## config.mk

```make
export PLATFORM = asap7
export DESIGN_NAME = uart_frame_sequencer_flat
export DESIGN_NICKNAME = d
export VERILOG_FILES = /design/src/rtl/uart_frame_sequencer_if.sv /design/src/rtl/uart_frame_sequencer.sv /design/src/flat_wrapper.sv
export SDC_FILE = /design/constraint.sdc
export NUM_CORES = 1
export LEC_CHECK = 0
export BUFFER_PORTS_ARGS = -buffer_cell BUFx2_ASAP7_75t_R
export CAP_MARGIN = 25
export CORE_ASPECT_RATIO = 1.75
export CORE_MARGIN = 0.5
export CORE_UTILIZATION = 50
export CORNER = BC
export CTS_CLUSTER_DIAMETER = 20
export DETAILED_ROUTE_END_ITERATION = 8
export PLACE_DENSITY_LB_ADDON = 0.1
export SETUP_SLACK_MARGIN = 30.0
export SYNTH_ARGS = -nofsm -noshare
export SYNTH_HDL_FRONTEND = slang
export SYNTH_SLANG_ARGS = --single-unit
```

## constraint.sdc

```tcl
# times in ps, capacitances in fF
create_clock -name s_tick -period 310 [get_ports s_tick]
set_input_delay 62 -clock s_tick [delete_from_list [all_inputs] [get_ports s_tick]]
set_output_delay 62 -clock s_tick [all_outputs]
set_load 0.5 [all_outputs]
```

## src/rtl/uart_frame_sequencer_if.sv

```systemverilog
// Signal bundle between the frame sequencer and its UART / memory / downsampler neighbours.
interface uart_frame_sequencer_if #(
    parameter int ADDR_W = 20
);
    logic              recieve_start;
    logic              recieving;
    logic              recieve_over;
    logic              transmit_active;
    logic              transmit_over;
    logic              finish;
    logic [ADDR_W-1:0] address_uart;
    logic              mem_en;
    logic              mem_we;
    logic              transmit_begin;
    logic              start_calculation;
    logic [1:0]        phase;
    logic              done;

    modport master (
        input  recieve_start, recieving, recieve_over, transmit_active, transmit_over, finish,
        output address_uart, mem_en, mem_we, transmit_begin, start_calculation, phase, done
    );

    modport slave (
        output recieve_start, recieving, recieve_over, transmit_active, transmit_over, finish,
        input  address_uart, mem_en, mem_we, transmit_begin, start_calculation, phase, done
    );
endinterface

```

## src/rtl/uart_frame_sequencer.sv

```systemverilog
// Receive a frame into memory, run the downsampler, transmit the result frame.
// UART_SEQ_LOOP_EN: when defined, DONE pulses for one cycle and the next frame starts.
module uart_frame_sequencer #(
    parameter int ADDR_W   = 20,
    parameter int RX_BASE  = 0,
    parameter int RX_COUNT = 65536,
    parameter int TX_BASE  = 65536,
    parameter int TX_COUNT = 16384
) (
    input  logic                   s_tick,
    input  logic                   rst,
    uart_frame_sequencer_if.master bus
);
    localparam longint unsigned RX_END    = longint'(RX_BASE) + longint'(RX_COUNT) - 64'd1;
    localparam longint unsigned TX_END    = longint'(TX_BASE) + longint'(TX_COUNT) - 64'd1;
    localparam longint unsigned ADDR_SPAN = 64'd1 << ADDR_W;

    localparam logic [ADDR_W-1:0] RX_FIRST = ADDR_W'(RX_BASE);
    localparam logic [ADDR_W-1:0] RX_LAST  = ADDR_W'(RX_END);
    localparam logic [ADDR_W-1:0] TX_FIRST = ADDR_W'(TX_BASE);
    localparam logic [ADDR_W-1:0] TX_LAST  = ADDR_W'(TX_END);

    // The address counter never wraps, so both phase ranges must fit the address width.
    generate
        if (RX_COUNT < 1 || TX_COUNT < 1 || RX_END >= ADDR_SPAN || TX_END >= ADDR_SPAN) begin : g_bad_cfg
            $error("uart_frame_sequencer: RX/TX address range does not fit ADDR_W");
        end
    endgenerate

    typedef enum logic [3:0] {
        RX_IDLE, RX_DATA, WR, WR_HOLD, RX_NEXT, CALC,
        TX_RD, TX_HOLD, TX_START, TX_WAIT, TX_NEXT, DONE
    } state_t;

    state_t state;

    // Outputs are registered alongside the state, so each is set on entry to the state that owns it.
    always_ff @(posedge s_tick) begin
        if (rst) begin
            state                 <= RX_IDLE;
            bus.address_uart      <= RX_FIRST;
            bus.mem_en            <= 1'b0;
            bus.mem_we            <= 1'b0;
            bus.transmit_begin    <= 1'b0;
            bus.start_calculation <= 1'b0;
            bus.done              <= 1'b0;
            bus.phase             <= 2'd0;
        end else begin
            case (state)
                RX_IDLE: if (bus.recieve_start) state <= RX_DATA;
                RX_DATA: begin
                    if (!bus.recieving) begin
                        state      <= WR;
                        bus.mem_en <= 1'b1;
                        bus.mem_we <= 1'b1;
                    end
                end
                WR: state <= WR_HOLD;
                WR_HOLD: begin
                    state      <= RX_NEXT;
                    bus.mem_en <= 1'b0;
                    bus.mem_we <= 1'b0;
                end
                RX_NEXT: begin
                    if (bus.recieve_over) begin
                        if (bus.address_uart == RX_LAST) begin
                            state                 <= CALC;
                            bus.start_calculation <= 1'b1;
                            bus.phase             <= 2'd1;
                        end else begin
                            state            <= RX_IDLE;
                            bus.address_uart <= bus.address_uart + ADDR_W'(1);
                        end
                    end
                end
                CALC: begin
                    if (bus.finish) begin
                        state                 <= TX_RD;
                        bus.start_calculation <= 1'b0;
                        bus.address_uart      <= TX_FIRST;
                        bus.mem_en            <= 1'b1;
                        bus.mem_we            <= 1'b0;
                        bus.phase             <= 2'd2;
                    end
                end
                TX_RD: state <= TX_HOLD;
                TX_HOLD: begin
                    state              <= TX_START;
                    bus.transmit_begin <= 1'b1;
                end
                // Read data stays presented until the transmitter has taken the byte.
                TX_START: begin
                    if (bus.transmit_active) begin
                        state              <= TX_WAIT;
                        bus.transmit_begin <= 1'b0;
                        bus.mem_en         <= 1'b0;
                    end
                end
                TX_WAIT: if (!bus.transmit_active) state <= TX_NEXT;
                TX_NEXT: begin
                    if (bus.transmit_over) begin
                        if (bus.address_uart == TX_LAST) begin
                            state     <= DONE;
                            bus.done  <= 1'b1;
                            bus.phase <= 2'd3;
                        end else begin
                            state            <= TX_RD;
                            bus.address_uart <= bus.address_uart + ADDR_W'(1);
                            bus.mem_en       <= 1'b1;
                        end
                    end
                end
                DONE: begin
`ifdef UART_SEQ_LOOP_EN
                    state            <= RX_IDLE;
                    bus.done         <= 1'b0;
                    bus.phase        <= 2'd0;
                    bus.address_uart <= RX_FIRST;
`else
                    state    <= DONE;
                    bus.done <= 1'b1;
`endif
                end
                default: begin
                    state                 <= RX_IDLE;
                    bus.address_uart      <= RX_FIRST;
                    bus.mem_en            <= 1'b0;
                    bus.mem_we            <= 1'b0;
                    bus.transmit_begin    <= 1'b0;
                    bus.start_calculation <= 1'b0;
                    bus.done              <= 1'b0;
                    bus.phase             <= 2'd0;
                end
            endcase
        end
    end
endmodule

```

## src/flat_wrapper.sv

```systemverilog
// flat-port wrapper written by rule: the top's interface ports become plain ports
module uart_frame_sequencer_flat 
#(
    parameter int ADDR_W   = 20,
    parameter int RX_BASE  = 0,
    parameter int RX_COUNT = 65536,
    parameter int TX_BASE  = 65536,
    parameter int TX_COUNT = 16384
)
  (s_tick, rst, bus_recieve_start, bus_recieving, bus_recieve_over, bus_transmit_active, bus_transmit_over, bus_finish, bus_address_uart, bus_mem_en, bus_mem_we, bus_transmit_begin, bus_start_calculation, bus_phase, bus_done);
  uart_frame_sequencer_if #(.ADDR_W(ADDR_W)) bus_i ();
  input  logic s_tick;
  input  logic rst;
  input wire logic [$bits(bus_i.recieve_start)-1:0] bus_recieve_start;
  input wire logic [$bits(bus_i.recieving)-1:0] bus_recieving;
  input wire logic [$bits(bus_i.recieve_over)-1:0] bus_recieve_over;
  input wire logic [$bits(bus_i.transmit_active)-1:0] bus_transmit_active;
  input wire logic [$bits(bus_i.transmit_over)-1:0] bus_transmit_over;
  input wire logic [$bits(bus_i.finish)-1:0] bus_finish;
  output wire logic [$bits(bus_i.address_uart)-1:0] bus_address_uart;
  output wire logic [$bits(bus_i.mem_en)-1:0] bus_mem_en;
  output wire logic [$bits(bus_i.mem_we)-1:0] bus_mem_we;
  output wire logic [$bits(bus_i.transmit_begin)-1:0] bus_transmit_begin;
  output wire logic [$bits(bus_i.start_calculation)-1:0] bus_start_calculation;
  output wire logic [$bits(bus_i.phase)-1:0] bus_phase;
  output wire logic [$bits(bus_i.done)-1:0] bus_done;
  assign bus_i.recieve_start = bus_recieve_start;
  assign bus_i.recieving = bus_recieving;
  assign bus_i.recieve_over = bus_recieve_over;
  assign bus_i.transmit_active = bus_transmit_active;
  assign bus_i.transmit_over = bus_transmit_over;
  assign bus_i.finish = bus_finish;
  assign bus_address_uart = bus_i.address_uart;
  assign bus_mem_en = bus_i.mem_en;
  assign bus_mem_we = bus_i.mem_we;
  assign bus_transmit_begin = bus_i.transmit_begin;
  assign bus_start_calculation = bus_i.start_calculation;
  assign bus_phase = bus_i.phase;
  assign bus_done = bus_i.done;
  uart_frame_sequencer #(.ADDR_W(ADDR_W), .RX_BASE(RX_BASE), .RX_COUNT(RX_COUNT), .TX_BASE(TX_BASE), .TX_COUNT(TX_COUNT)) u_core (.s_tick(s_tick), .rst(rst), .bus(bus_i));
endmodule
```

==> results of run 1 <==
[critical path, delay by kind of cell (launching register included)]
family                 cells  cell delay (ps)
DFF                        1               61
buffers and inverters      1               19
AOI/OAI and AO/OA          2               40
and+or+nand+nor            4              119
[kinds of logic after synthesis]
| family | synth area share [%] |
|---|---|
| flops | 31.1 |
| xor+xnor | 0.551 |
| compound gates | 28.8 |
| buf+inv | 11.0 |
| simple gates | 28.6 |
[stage by stage]
step                      setup WS (ps)  hold WS, ps  power, W  std cells  instance area, um2
after floorplan                    74.8         35.2  0.000595        252                29.1
after global placement             54.7         36.0  0.000622        352                32.9
after detailed placement           53.0         36.7  0.000623        352                32.9
after CTS                          56.7         36.9  0.000713        360                33.6
after global routing               46.5         38.9  0.000736        360                33.6
final                              55.3         36.7  0.000712        360                33.6
[per-layer routing]
| metal | wire [um] | part of all wire, % |
|---|---|---|
| M7 | 0 | 0 |
| M6 | 0 | 0 |
| M5 | 17 | 2.8 |
| M4 | 31 | 5.2 |
| M3 | 347 | 58 |
| M2 | 202 | 34 |
[cells in the final DEF (no fill, tap or decap), drive strengths merged, types with 7 or more instances in the layout]
master / netlist / final
NOR2: 10 / 10
AO32: 11 / 11
AND2: 13 / 13
OA21: 12 / 12
BUF: 12 / 46
OR2: 8 / 8
AND4: 7 / 7
AND3: 21 / 21
OR3: 13 / 13
NAND2: 10 / 10
OA211: 7 / 7
DFFHQN: 31 / 31
OAI21: 10 / 10
INV: 45 / 45
AO21: 19 / 19
[state kept, by name, summed over array words and instances, names as in the netlist]
signal / cells
u_core.state: 4
u_core.bus.mem_we: 1
u_core.bus.start_calculation: 1
u_core.bus.address_uart: 20
u_core.bus.mem_en: 1
u_core.bus.phase: 2
u_core.bus.done: 1
u_core.bus.transmit_begin: 1
[final timing paths]
check	slack, ps	startpoint	cells after the start	endpoint
hold / removal	37	u_core.bus.phase[0]$_SDFFE_PP0P_	1	u_core.bus.phase[0]$_SDFFE_PP0P_
setup / recovery	55	u_core.state[0]$_SDFFE_PP0P_	7	u_core.bus.address_uart[5]$_SDFFE_PP0P_
setup reg to reg	55	u_core.state[0]$_SDFFE_PP0P_	7	u_core.bus.address_uart[5]$_SDFFE_PP0P_
hold reg to reg	37	u_core.bus.phase[0]$_SDFFE_PP0P_	1	u_core.bus.phase[0]$_SDFFE_PP0P_
[cell type report]
type,count,area [um2]
tap,74,2.16
multi-input combinational,164,16.9
timing repair buffer,38,2.83
fill,356,23.6
inverter,45,2.04
sequential,31,9.04
clock buffer,8,0.671
[power by group through the flow]
stage	logic (W)	registers, W	clock network, W
global placement	0.000407	0.000215	0
CTS	0.000410	0.000208	0.0000955
floorplan	0.000389	0.000206	0
finish	0.000410	0.000208	0.0000938
global route	0.000426	0.000210	0.000100
detailed placement	0.000409	0.000215	0
==> results_dict.tcl, run 1 <==
set metrics [dict create \
    flow.area_growth_from_synthesis_pct 15.4 \
    fp.coreArea_um2 57.2 \
    drv_cap 0 \
    skew_ps 3.00 \
    tritoncts "built" \
    ys.flop_type "DFFHQNx1" \
    synthCells 252 \
    yosysWarnings 1 \
    period_minus_slack_ps 255 \
    power.density_nw_per_um2 21200 \
    routed_wl_um 599 \
    grt_overflow 0 \
    chipWidth_um 6.77 \
    fmax_mhz 3930 \
    final_antenna_net_count 0 \
    use_m3_pct 24.2 \
    fp.dieArea_um2 75.1 \
    drt_iter0_drc 66 \
    cts-root-buf "BUFx2" \
    start_util_pct 50.9 \
    finalSetupTns_ps 0 \
    wl_per_cell_um 1.66 \
    drt_pass1_iterations 3 \
    grt_pass1_wl_um 989 \
    p_clk_share_pct 13.2 \
    fin_util_pct 58.7 \
    place_congestion 0.511 \
    grt_max_degree 21 \
    diodes 0 \
    finalCritPeriodShare_pct 82.2 \
    gr-usage-m2_pct 20.6 \
    synth_top_area_share_pct 31.1 \
    crit_arrival_ps 279 \
    tightest_slew_ps 96.9 \
    leakage_nw 20.4 \
    crit_path_frequent_cell "OR3x1" \
    clk_path_buf_depth 2 \
    cp_slowest_cell "DFFHQNx1" \
    slew_headroom_pct 69.7 \
    power.share.switching_pct 43.3 \
    insertion_delay_ps 38 \
    synth.most_common_cell "INVx1" \
    status "completed" \
    seq_power_share_pct 29.2 \
    ys_seq_area_share_pct 31.1 \
    synthDistinctLibCells 30 \
    synth_largest_area_cell "DFFHQNx1" \
    path_class "flip-flop to flip-flop" \
    synthTopCellsByCount "41 x INVx1, 31 x DFFHQNx1, 21 x AND3x1" \
    syn_area_um2 29.1 \
    hold_path.class "flip-flop to flip-flop" \
    synth_fp_nets 260 \
    start_kind "flip-flop" \
    synth_area_per_cell_um2 0.115 \
    crit_path_max_incr_delay_ps 61 \
    grt_usage_pct 10.6 \
    rows 37 \
    cts.clk_slew.worst_paths_ps 21 \
    ir_drop_uv 9360 \
    p_comb_share_pct 57.6 \
    critPathCaptureType "flip-flop" \
    cts_sinks 31 \
    drc 0 \
    die_y_um 11.1 \
    grt_setup_unrepaired "no" \
    cts_made_buffers 5 \
    crit_path_cell_trace "INVx3 -> OR3x1 -> OA211x2 -> OR3x1 -> OR2x2 -> OR3x1 -> AOI211x1" \
    slew_violations 0 \
    ys_seq_elements 31 \
    synth_area_leaders "DFFHQNx1 31%, AND3x1 6.3%, INVx1 6.2%, AO21x1 5.4%, AO32x1 4.4%" \
    io_buffers 34 \
    async_flop_share_pct 0 \
    drive_gt1_share_pct 32.9 \
    io_pins 35 \
    power.internal_w 0.000404 \
    critPathMaxFanout 19 \
    vias 2341 \
    cts_resized 0 \
    cp.required_ps 335 \
    grt_pass1_vias 2223 \
    fin_nets 293 \
    m4_usage_pct 2.41 \
    finalHoldViolations 0 \
    holdBufCountCts 0 \
    cts_setup_buffers 0 \
    switching_power_w 0.000308 \
    htreeDepth 2 \
    dp_hpwl_um 456 \
    grt.busiest_layer "M3" \
    avgViaCountPerCell 6.50 \
    finalSetupViolations 0 \
]
Note: power is estimated with default switching activity, not from simulation.
==> run 2: changes to the inputs <==
--- a/config.mk
+++ b/config.mk
@@ -5,6 +5,7 @@
 export SDC_FILE = /design/constraint.sdc
 export NUM_CORES = 1
 export LEC_CHECK = 0
+export ABC_AREA = 1
 export BUFFER_PORTS_ARGS = -buffer_cell BUFx2_ASAP7_75t_R
 export CAP_MARGIN = 25
 export CORE_ASPECT_RATIO = 1.75
==> constraint.sdc (replaced) <==
# times in ps, capacitances in fF
create_clock -name s_tick -period 210 [get_ports s_tick]
set_input_delay 42 -clock s_tick [delete_from_list [all_inputs] [get_ports s_tick]]
set_output_delay 42 -clock s_tick [all_outputs]
set_load 0.5 [all_outputs]
==> run 2 against run 1 <==
Wire length rose by 33%. Hold slack got worse by 0.58 ps. Combinational power rose by 91%. Global-route usage rose by 0.96 points. Critical path depth rose by 4. Non-clock buffer count rose by 65. Clock-buffer cell count did not move. Via count rose by 22%.
==> results_dict.tcl, run 2 <==
set metrics [dict create \
    status "completed" \
    cp_slowest_cell "DFFHQNx2" \
    drt_iter0_drc 28 \
    synth_area_per_cell_um2 0.115 \
    cts_made_buffers 5 \
    cts.clk_slew.worst_paths_ps 16 \
    regToRegStartpoint "u_core.state[0]$_SDFFE_PP0P_" \
    min_to "u_core.bus.address_uart[1]$_SDFFE_PP0P_" \
    cts_sinks 31 \
    m2Wirelength_um 235 \
    fmax_mhz 4830 \
    ys.flop_type "DFFHQNx1" \
    tightest_slew_ps 90.9 \
    holdBufCountCts 0 \
    setup_ws_ps 3.09 \
    crit_path_cell_trace "BUFx6f -> NOR2x2 -> NAND2x2 -> NOR2x2 -> NOR2x2 -> OAI21x1 -> NOR2x1 -> NAND2x2 -> BUFx6f -> NAND2x1 -> AOI21x1" \
    r2r_cells 11 \
    hold_path_depth 3 \
    wl_m3_um 514 \
    synth.most_common_cell "NAND2x1" \
    drive_gt1_share_pct 50.2 \
    regMostFlops "u_core.bus.address_uart" \
    avgViaCountPerCell 5.60 \
    async_flop_share_pct 0 \
    dp.cells 485 \
    critPathMaxFanout 6 \
    final_antenna_net_count 0 \
    fp.coreArea_um2 73.5 \
    p_clk_share_pct 12.3 \
    fp.dieArea_um2 93.4 \
    critPathCaptureType "flip-flop" \
    use_m3_pct 31.4 \
    grt_pass1_wl_mm 1.33 \
    power.internal_w 0.000728 \
    htreeDepth 2 \
    io_buffers 34 \
    synth_area_leaders "DFFHQNx1 24%, NAND2x1 12%, AOI21x1 10%, NOR2x1 9.6%, NOR2x2 5.1%" \
    yosysWarnings 1 \
    synth_fp_nets 332 \
    start_util_pct 50.7 \
    rrSetupSlack_ps 3 \
    dp_hpwl_um 654 \
    switching_power_w 0.000532 \
    fin_cells 508 \
    chipWidth_um 7.52 \
    grt_max_degree 22 \
    insertion_delay_ps 41 \
    reg2reg_to "u_core.bus.address_uart[11]$_SDFFE_PP0P_" \
    wl_m4_um 27 \
    wl_per_cell_um 1.57 \
    power.share.switching_pct 42.2 \
    layout_common_cells "51 x BUFx3, 37 x INVx1, 37 x BUFx2" \
    die_y_um 12.4 \
    hold_path.class "input pin to flip-flop" \
    seq_power_share_pct 25.6 \
    slew_headroom_pct 71.6 \
    leakage_nw 37.7 \
    flow.area_growth_from_synthesis_pct 35.6 \
    period_minus_slack_ps 207 \
    syn_area_um2 37.2 \
    crit_path_frequent_cell "NOR2x2" \
    skew_ps 2.62 \
    fin_nets 431 \
    grt.busiest_layer "M3" \
    ys_seq_area_share_pct 24.3 \
    finalHoldViolations 0 \
    cp.required_ps 238 \
    ys_seq_elements 31 \
    start_kind "flip-flop" \
    io_pins 35 \
    routed_wl_um 799 \
    tritoncts "built" \
    rows 42 \
    finalCritPeriodShare_pct 98.5 \
    synthCells 324 \
    p_comb_share_pct 62.1 \
    finalSetupViolations 0 \
    synthTopCellsByCount "51 x NAND2x1, 41 x INVx1, 41 x NOR2x1" \
    largest_reg_flops 20 \
    place_congestion 0.538 \
    cts-root-buf "BUFx4" \
    synthDistinctLibCells 30 \
    grt_setup_unrepaired "yes" \
    gr-usage-m2_pct 17.8 \
    clk_path_buf_depth 2 \
    power.density_nw_per_um2 24900 \
    crit_arrival_ps 235 \
    hold_slack_ps 36.1 \
    drv_cap 0 \
    path_buf_inv 2 \
    final_common_cell "BUFx3" \
    synth_largest_area_cell "DFFHQNx1" \
    synth_top_area_share_pct 24.3 \
    hp-start "rst" \
    crit_path_max_incr_delay_ps 53 \
    ir_drop_uv 5810 \
    slew_violations 0 \
    dp_worst_setup_slack_ps -0.260 \
    drt_pass1_iterations 4 \
    diodes 0 \
    reg_top3 "u_core.bus.address_uart (20), u_core.state (4), u_core.bus.phase (2)" \
    grt_usage_pct 11.6 \
    m4_usage_pct 1.86 \
    drc 0 \
    vias 2846 \
    path_class "flip-flop to flip-flop" \
    cp_top_family "simple AND/OR/NAND/NOR gates" \
    grt_pass1_vias 2950 \
    grt_overflow 0 \
    fillCellCount 426 \
]
run 2: cell type report:
class,count,area (um2),area share (%)
inverter,49,2.39,4.74
multi-input combinational,233,26.3,52.1
tap,84,2.45,4.85
timing repair buffer,103,9.54,18.9
clock buffer,8,0.729,1.44
sequential,31,9.10,18.0
run 2: cells by family after synthesis:
group	synth area share (%)
buffers and inverters	9.52
AO/OA/AOI/OAI	21.3
flip-flops	24.3
XOR/XNOR	3.45
AND/OR/NAND/NOR	41.4
run 2: layer usage:
metal	up-vias	share of wire (%)
M4	26	3.4
M7	-	0
M1	1211	-
M6	0	0
M3	83	64
M5	0	2.6
M2	1526	29
run 2: stage by stage:
step	utilization (%)	cell area, um2	TNS (ps)	total power [W]
after floorplan	-	37.9	0	0.000834
after global placement	63.5	46.7	-0.513	0.00101
after detailed placement	63.5	46.7	-0.282	0.00101
after CTS	68.3	50.2	0	0.00126
after global routing	68.7	50.5	-47.1	0.00130
final	68.7	50.5	0	0.00126
run 2: worst max-delay path by stage:
| stage | start | endpoint | slack (ps) | cells after the start |
|---|---|---|---|---|
| 2_1_floorplan | u_core.state[3]$_SDFFE_PP0P_ | u_core.bus.address_uart[15]$_SDFFE_PP0P_ | 1 | 12 |
| 6_report | u_core.state[0]$_SDFFE_PP0P_ | u_core.bus.address_uart[11]$_SDFFE_PP0P_ | 3 | 11 |
| 4_1_cts | u_core.bus.address_uart[0]$_SDFFE_PP0P_ | u_core.bus.address_uart[18]$_SDFFE_PP0P_ | 5 | 11 |
| 5_1_grt | u_core.state[1]$_SDFFE_PP0P_ | u_core.bus.address_uart[6]$_SDFFE_PP0P_ | -4 | 11 |
| 3_5_place_dp | u_core.state[0]$_SDFFE_PP0P_ | u_core.bus.address_uart[0]$_SDFFE_PP0P_ | -0.3 | 9 |
| 3_3_place_gp | u_core.bus.address_uart[4]$_SDFFE_PP0P_ | u_core.bus.address_uart[14]$_SDFFE_PP0P_ | -0.5 | 10 |
run 2: power by group through the flow:
stage                     clock network (W)  logic (W)  registers, W
after floorplan                           0   0.000513      0.000320
after detailed placement                  0   0.000684      0.000329
after global placement                    0   0.000683      0.000328
final                              0.000155   0.000783      0.000322
after global routing               0.000164   0.000809      0.000324
after CTS                          0.000157   0.000779      0.000322
run 2: what timing repair did:
action	CTS	global route
setup buffers	11	2
pin swaps	27	12
setup endpoints to repair	30	32
gates resized for setup	37	4
cloned	2	0
endpoints found under the hold margin	0	0
run 2: worst reg2reg max path: stages (launching register included):
cell	delay (ps)
DFFHQNx2	53
BUFx6f	19
NOR2x2	9
NAND2x2	12
NOR2x2	12
NOR2x2	13
OAI21x1	8
NOR2x1	12
NAND2x2	18
BUFx6f	19
NAND2x1	10
AOI21x1	9
==> run 3: changes to the inputs <==
--- a/config.mk
+++ b/config.mk
@@ -5,7 +5,6 @@
 export SDC_FILE = /design/constraint.sdc
 export NUM_CORES = 1
 export LEC_CHECK = 0
-export ABC_AREA = 1
 export BUFFER_PORTS_ARGS = -buffer_cell BUFx2_ASAP7_75t_R
 export CAP_MARGIN = 25
 export CORE_ASPECT_RATIO = 1.75
@@ -15,6 +14,7 @@
 export CTS_CLUSTER_DIAMETER = 20
 export DETAILED_ROUTE_END_ITERATION = 8
 export PLACE_DENSITY_LB_ADDON = 0.1
+export REMOVE_ABC_BUFFERS = 1
 export SETUP_SLACK_MARGIN = 30.0
 export SYNTH_ARGS = -nofsm -noshare
 export SYNTH_HDL_FRONTEND = slang
==> run 3 against run 2 <==
Critical path depth fell by 3. Sequential power fell by 7.1%. Power rose by 8.7%. Global-route usage rose by 0.93 points. Via count fell by 2.7%. The flow now finishes with violations (negative setup slack). Combinational power rose by 19%. Cell area fell by 16%. First-iteration DRC count rose by 29%. Non-clock buffer count rose by 18. Cell count fell by 13%. Critical endpoint is now u_core.bus.address_uart[5]$_SDFFE_PP0P_. Core utilization rose by 5.2 points. Die area fell by 20%.
==> results_dict.tcl, run 3 (synthesized netlist as in run 1, its figures left out) <==
set metrics [dict create \
    finalSetupViolations 22 \
    crit_path_cell_trace "BUFx6f -> AND4x1 -> OA211x2 -> OR3x1 -> OR2x2 -> BUFx6f -> OR3x1 -> AOI211x1" \
    fp.coreArea_um2 57.2 \
    diodes 0 \
    cts_made_buffers 5 \
    p_comb_share_pct 67.8 \
    crit_arrival_ps 247 \
    grt_pass1_vias 2611 \
    seq_power_share_pct 21.9 \
    chipWidth_um 6.77 \
    tightest_slew_ps 91.5 \
    power.density_nw_per_um2 32400 \
    holdBufCountCts 0 \
    finalSetupTns_ps -98.7 \
    clk_path_buf_depth 2 \
    routed_wl_um 737 \
    period_minus_slack_ps 221 \
    wl_per_cell_um 1.66 \
    grt_overflow 0 \
    dp_hpwl_um 531 \
    cts_sinks 31 \
    grt_setup_unrepaired "yes" \
    seqCellArea_um2 9.05 \
    finalCritPeriodShare_pct 105 \
    status "finished, violations left" \
    power.internal_w 0.000835 \
    leakage_nw 31.6 \
    path_buf_inv 2 \
    hold_path.class "input pin to flip-flop" \
    fin_nets 376 \
    place_area_um2 38.5 \
    avgViaCountPerCell 6.25 \
    drt_iter0_drc 36 \
    finalHoldViolations 0 \
    largest_reg_flops 20 \
    drive_gt1_share_pct 50.4 \
    drv_cap 0 \
    fp.dieArea_um2 75.1 \
    cp_top_family "simple AND/OR/NAND/NOR gates" \
    switching_power_w 0.000534 \
    setup_ws_ps -10.7 \
    crit_path_max_incr_delay_ps 54 \
    stdcell_area_um2 42.3 \
    fin_cells 443 \
    final_common_cell "BUFx3" \
    cp_slowest_cell "DFFHQNx2" \
    grt_pass1_wl_mm 1.15 \
    htreeDepth 2 \
    regMostFlops "u_core.bus.address_uart" \
    skew_ps 3.55 \
    dp.cells 412 \
    drc 0 \
    vias 2769 \
    p_clk_share_pct 10.4 \
    hold_slack_ps 28.5 \
    place_congestion 0.530 \
    grt_usage_pct 12.5 \
    slew_headroom_pct 71.4 \
    slew_violations 0 \
    power.share.switching_pct 39.0 \
    ir_drop_uv 17300 \
    critPathCaptureType "flip-flop" \
    grt_max_degree 19 \
    fmax_mhz 4530 \
    fillCellCount 349 \
    start_util_pct 50.9 \
    flow.area_growth_from_synthesis_pct 45.3 \
    tritoncts "built" \
    io_buffers 34 \
    multi_input_area_um2 17.5 \
    insertion_delay_ps 39 \
    final_antenna_net_count 0 \
    cp.required_ps 236 \
    violations "negative setup slack" \
    cts.clk_slew.worst_paths_ps 24 \
    start_kind "flip-flop" \
    critPathMaxFanout 7 \
    reg_top3 "u_core.bus.address_uart (20), u_core.state (4), u_core.bus.phase (2)" \
    drt_pass1_iterations 4 \
    path_class "flip-flop to flip-flop" \
    rows 37 \
    io_pins 35 \
    die_y_um 11.1 \
    cts-root-buf "BUFx2" \
    layout_common_cells "75 x BUFx3, 40 x INVx1, 40 x BUFx2" \
]
==> run 3: cell types whose count changed in the layout (fill, tap and decap cells not counted), sizes merged, moves of 5 or more <==
cell	delta
AND3	+10
AND4	+5
AO21	+7
AO32	+11
AOI21	-28
BUF	+18
NAND2	-48
NOR2	-44
OA211	+5
OAI21	-5
OR2	+6
OR3	+13
XOR2	-7
==> run 3: through the flow <==
stage          setup slack (ps)  util (%)  power (W)
4_1_cts                   -8.85      71.1    0.00131
2_1_floorplan             -46.4         -   0.000818
3_3_place_gp              -21.5      67.3    0.00112
5_1_grt                   -14.5      73.9    0.00141
3_5_place_dp              -22.3      67.3    0.00112
6_report                  -10.7      73.9    0.00137
==> run 3: metal layers <==
metal | share of wire, % | routed length (um) | global-route usage [%]
M7 | 0 | 0 | 0
M6 | 0 | 0 | 0
M5 | 3.0 | 22 | 4.16
M4 | 5.0 | 37 | 2.30
M3 | 61 | 450 | 30.5
M2 | 31 | 227 | 22.3
==> run 3: cell type report <==
type	instances	area share (%)
timing repair buffer	121	25.5
multi-input combinational	164	41.5
sequential	31	21.4
clock buffer	8	1.59
tap	74	5.10
inverter	45	4.90
==> run 3: tightest hold or removal path, delay by kind of cell <==
family	cells	cell delay, ps
compound gates	1	8
buf+inv	2	28
==> run 3: timing repair <==
action	in CTS	in global routing
setup buffers	9	14
pin swaps	32	19
endpoints found under the setup margin	30	30
gates resized for setup	14	7
==> run 3: power by group through the flow <==
stage	Clock, W	Sequential, W	Combinational (W)
2_1_floorplan	0	0.000345	0.000473
3_3_place_gp	0	0.000308	0.000812
3_5_place_dp	0	0.000309	0.000815
4_1_cts	0.000142	0.000298	0.000871
5_1_grt	0.000148	0.000301	0.000957
6_report	0.000142	0.000299	0.000928
==> run 3: final timing paths <==
kind	from	endpoint	slack [ps]	cells past startpoint
max	u_core.state[1]$_SDFFE_PP0P_	u_core.bus.address_uart[5]$_SDFFE_PP0P_	-11	8
min	rst	u_core.bus.phase[1]$_SDFFE_PP0P_	29	3
max reg2reg	u_core.state[1]$_SDFFE_PP0P_	u_core.bus.address_uart[5]$_SDFFE_PP0P_	-11	8
min reg2reg	u_core.bus.phase[0]$_SDFFE_PP0P_	u_core.bus.phase[0]$_SDFFE_PP0P_	37	1
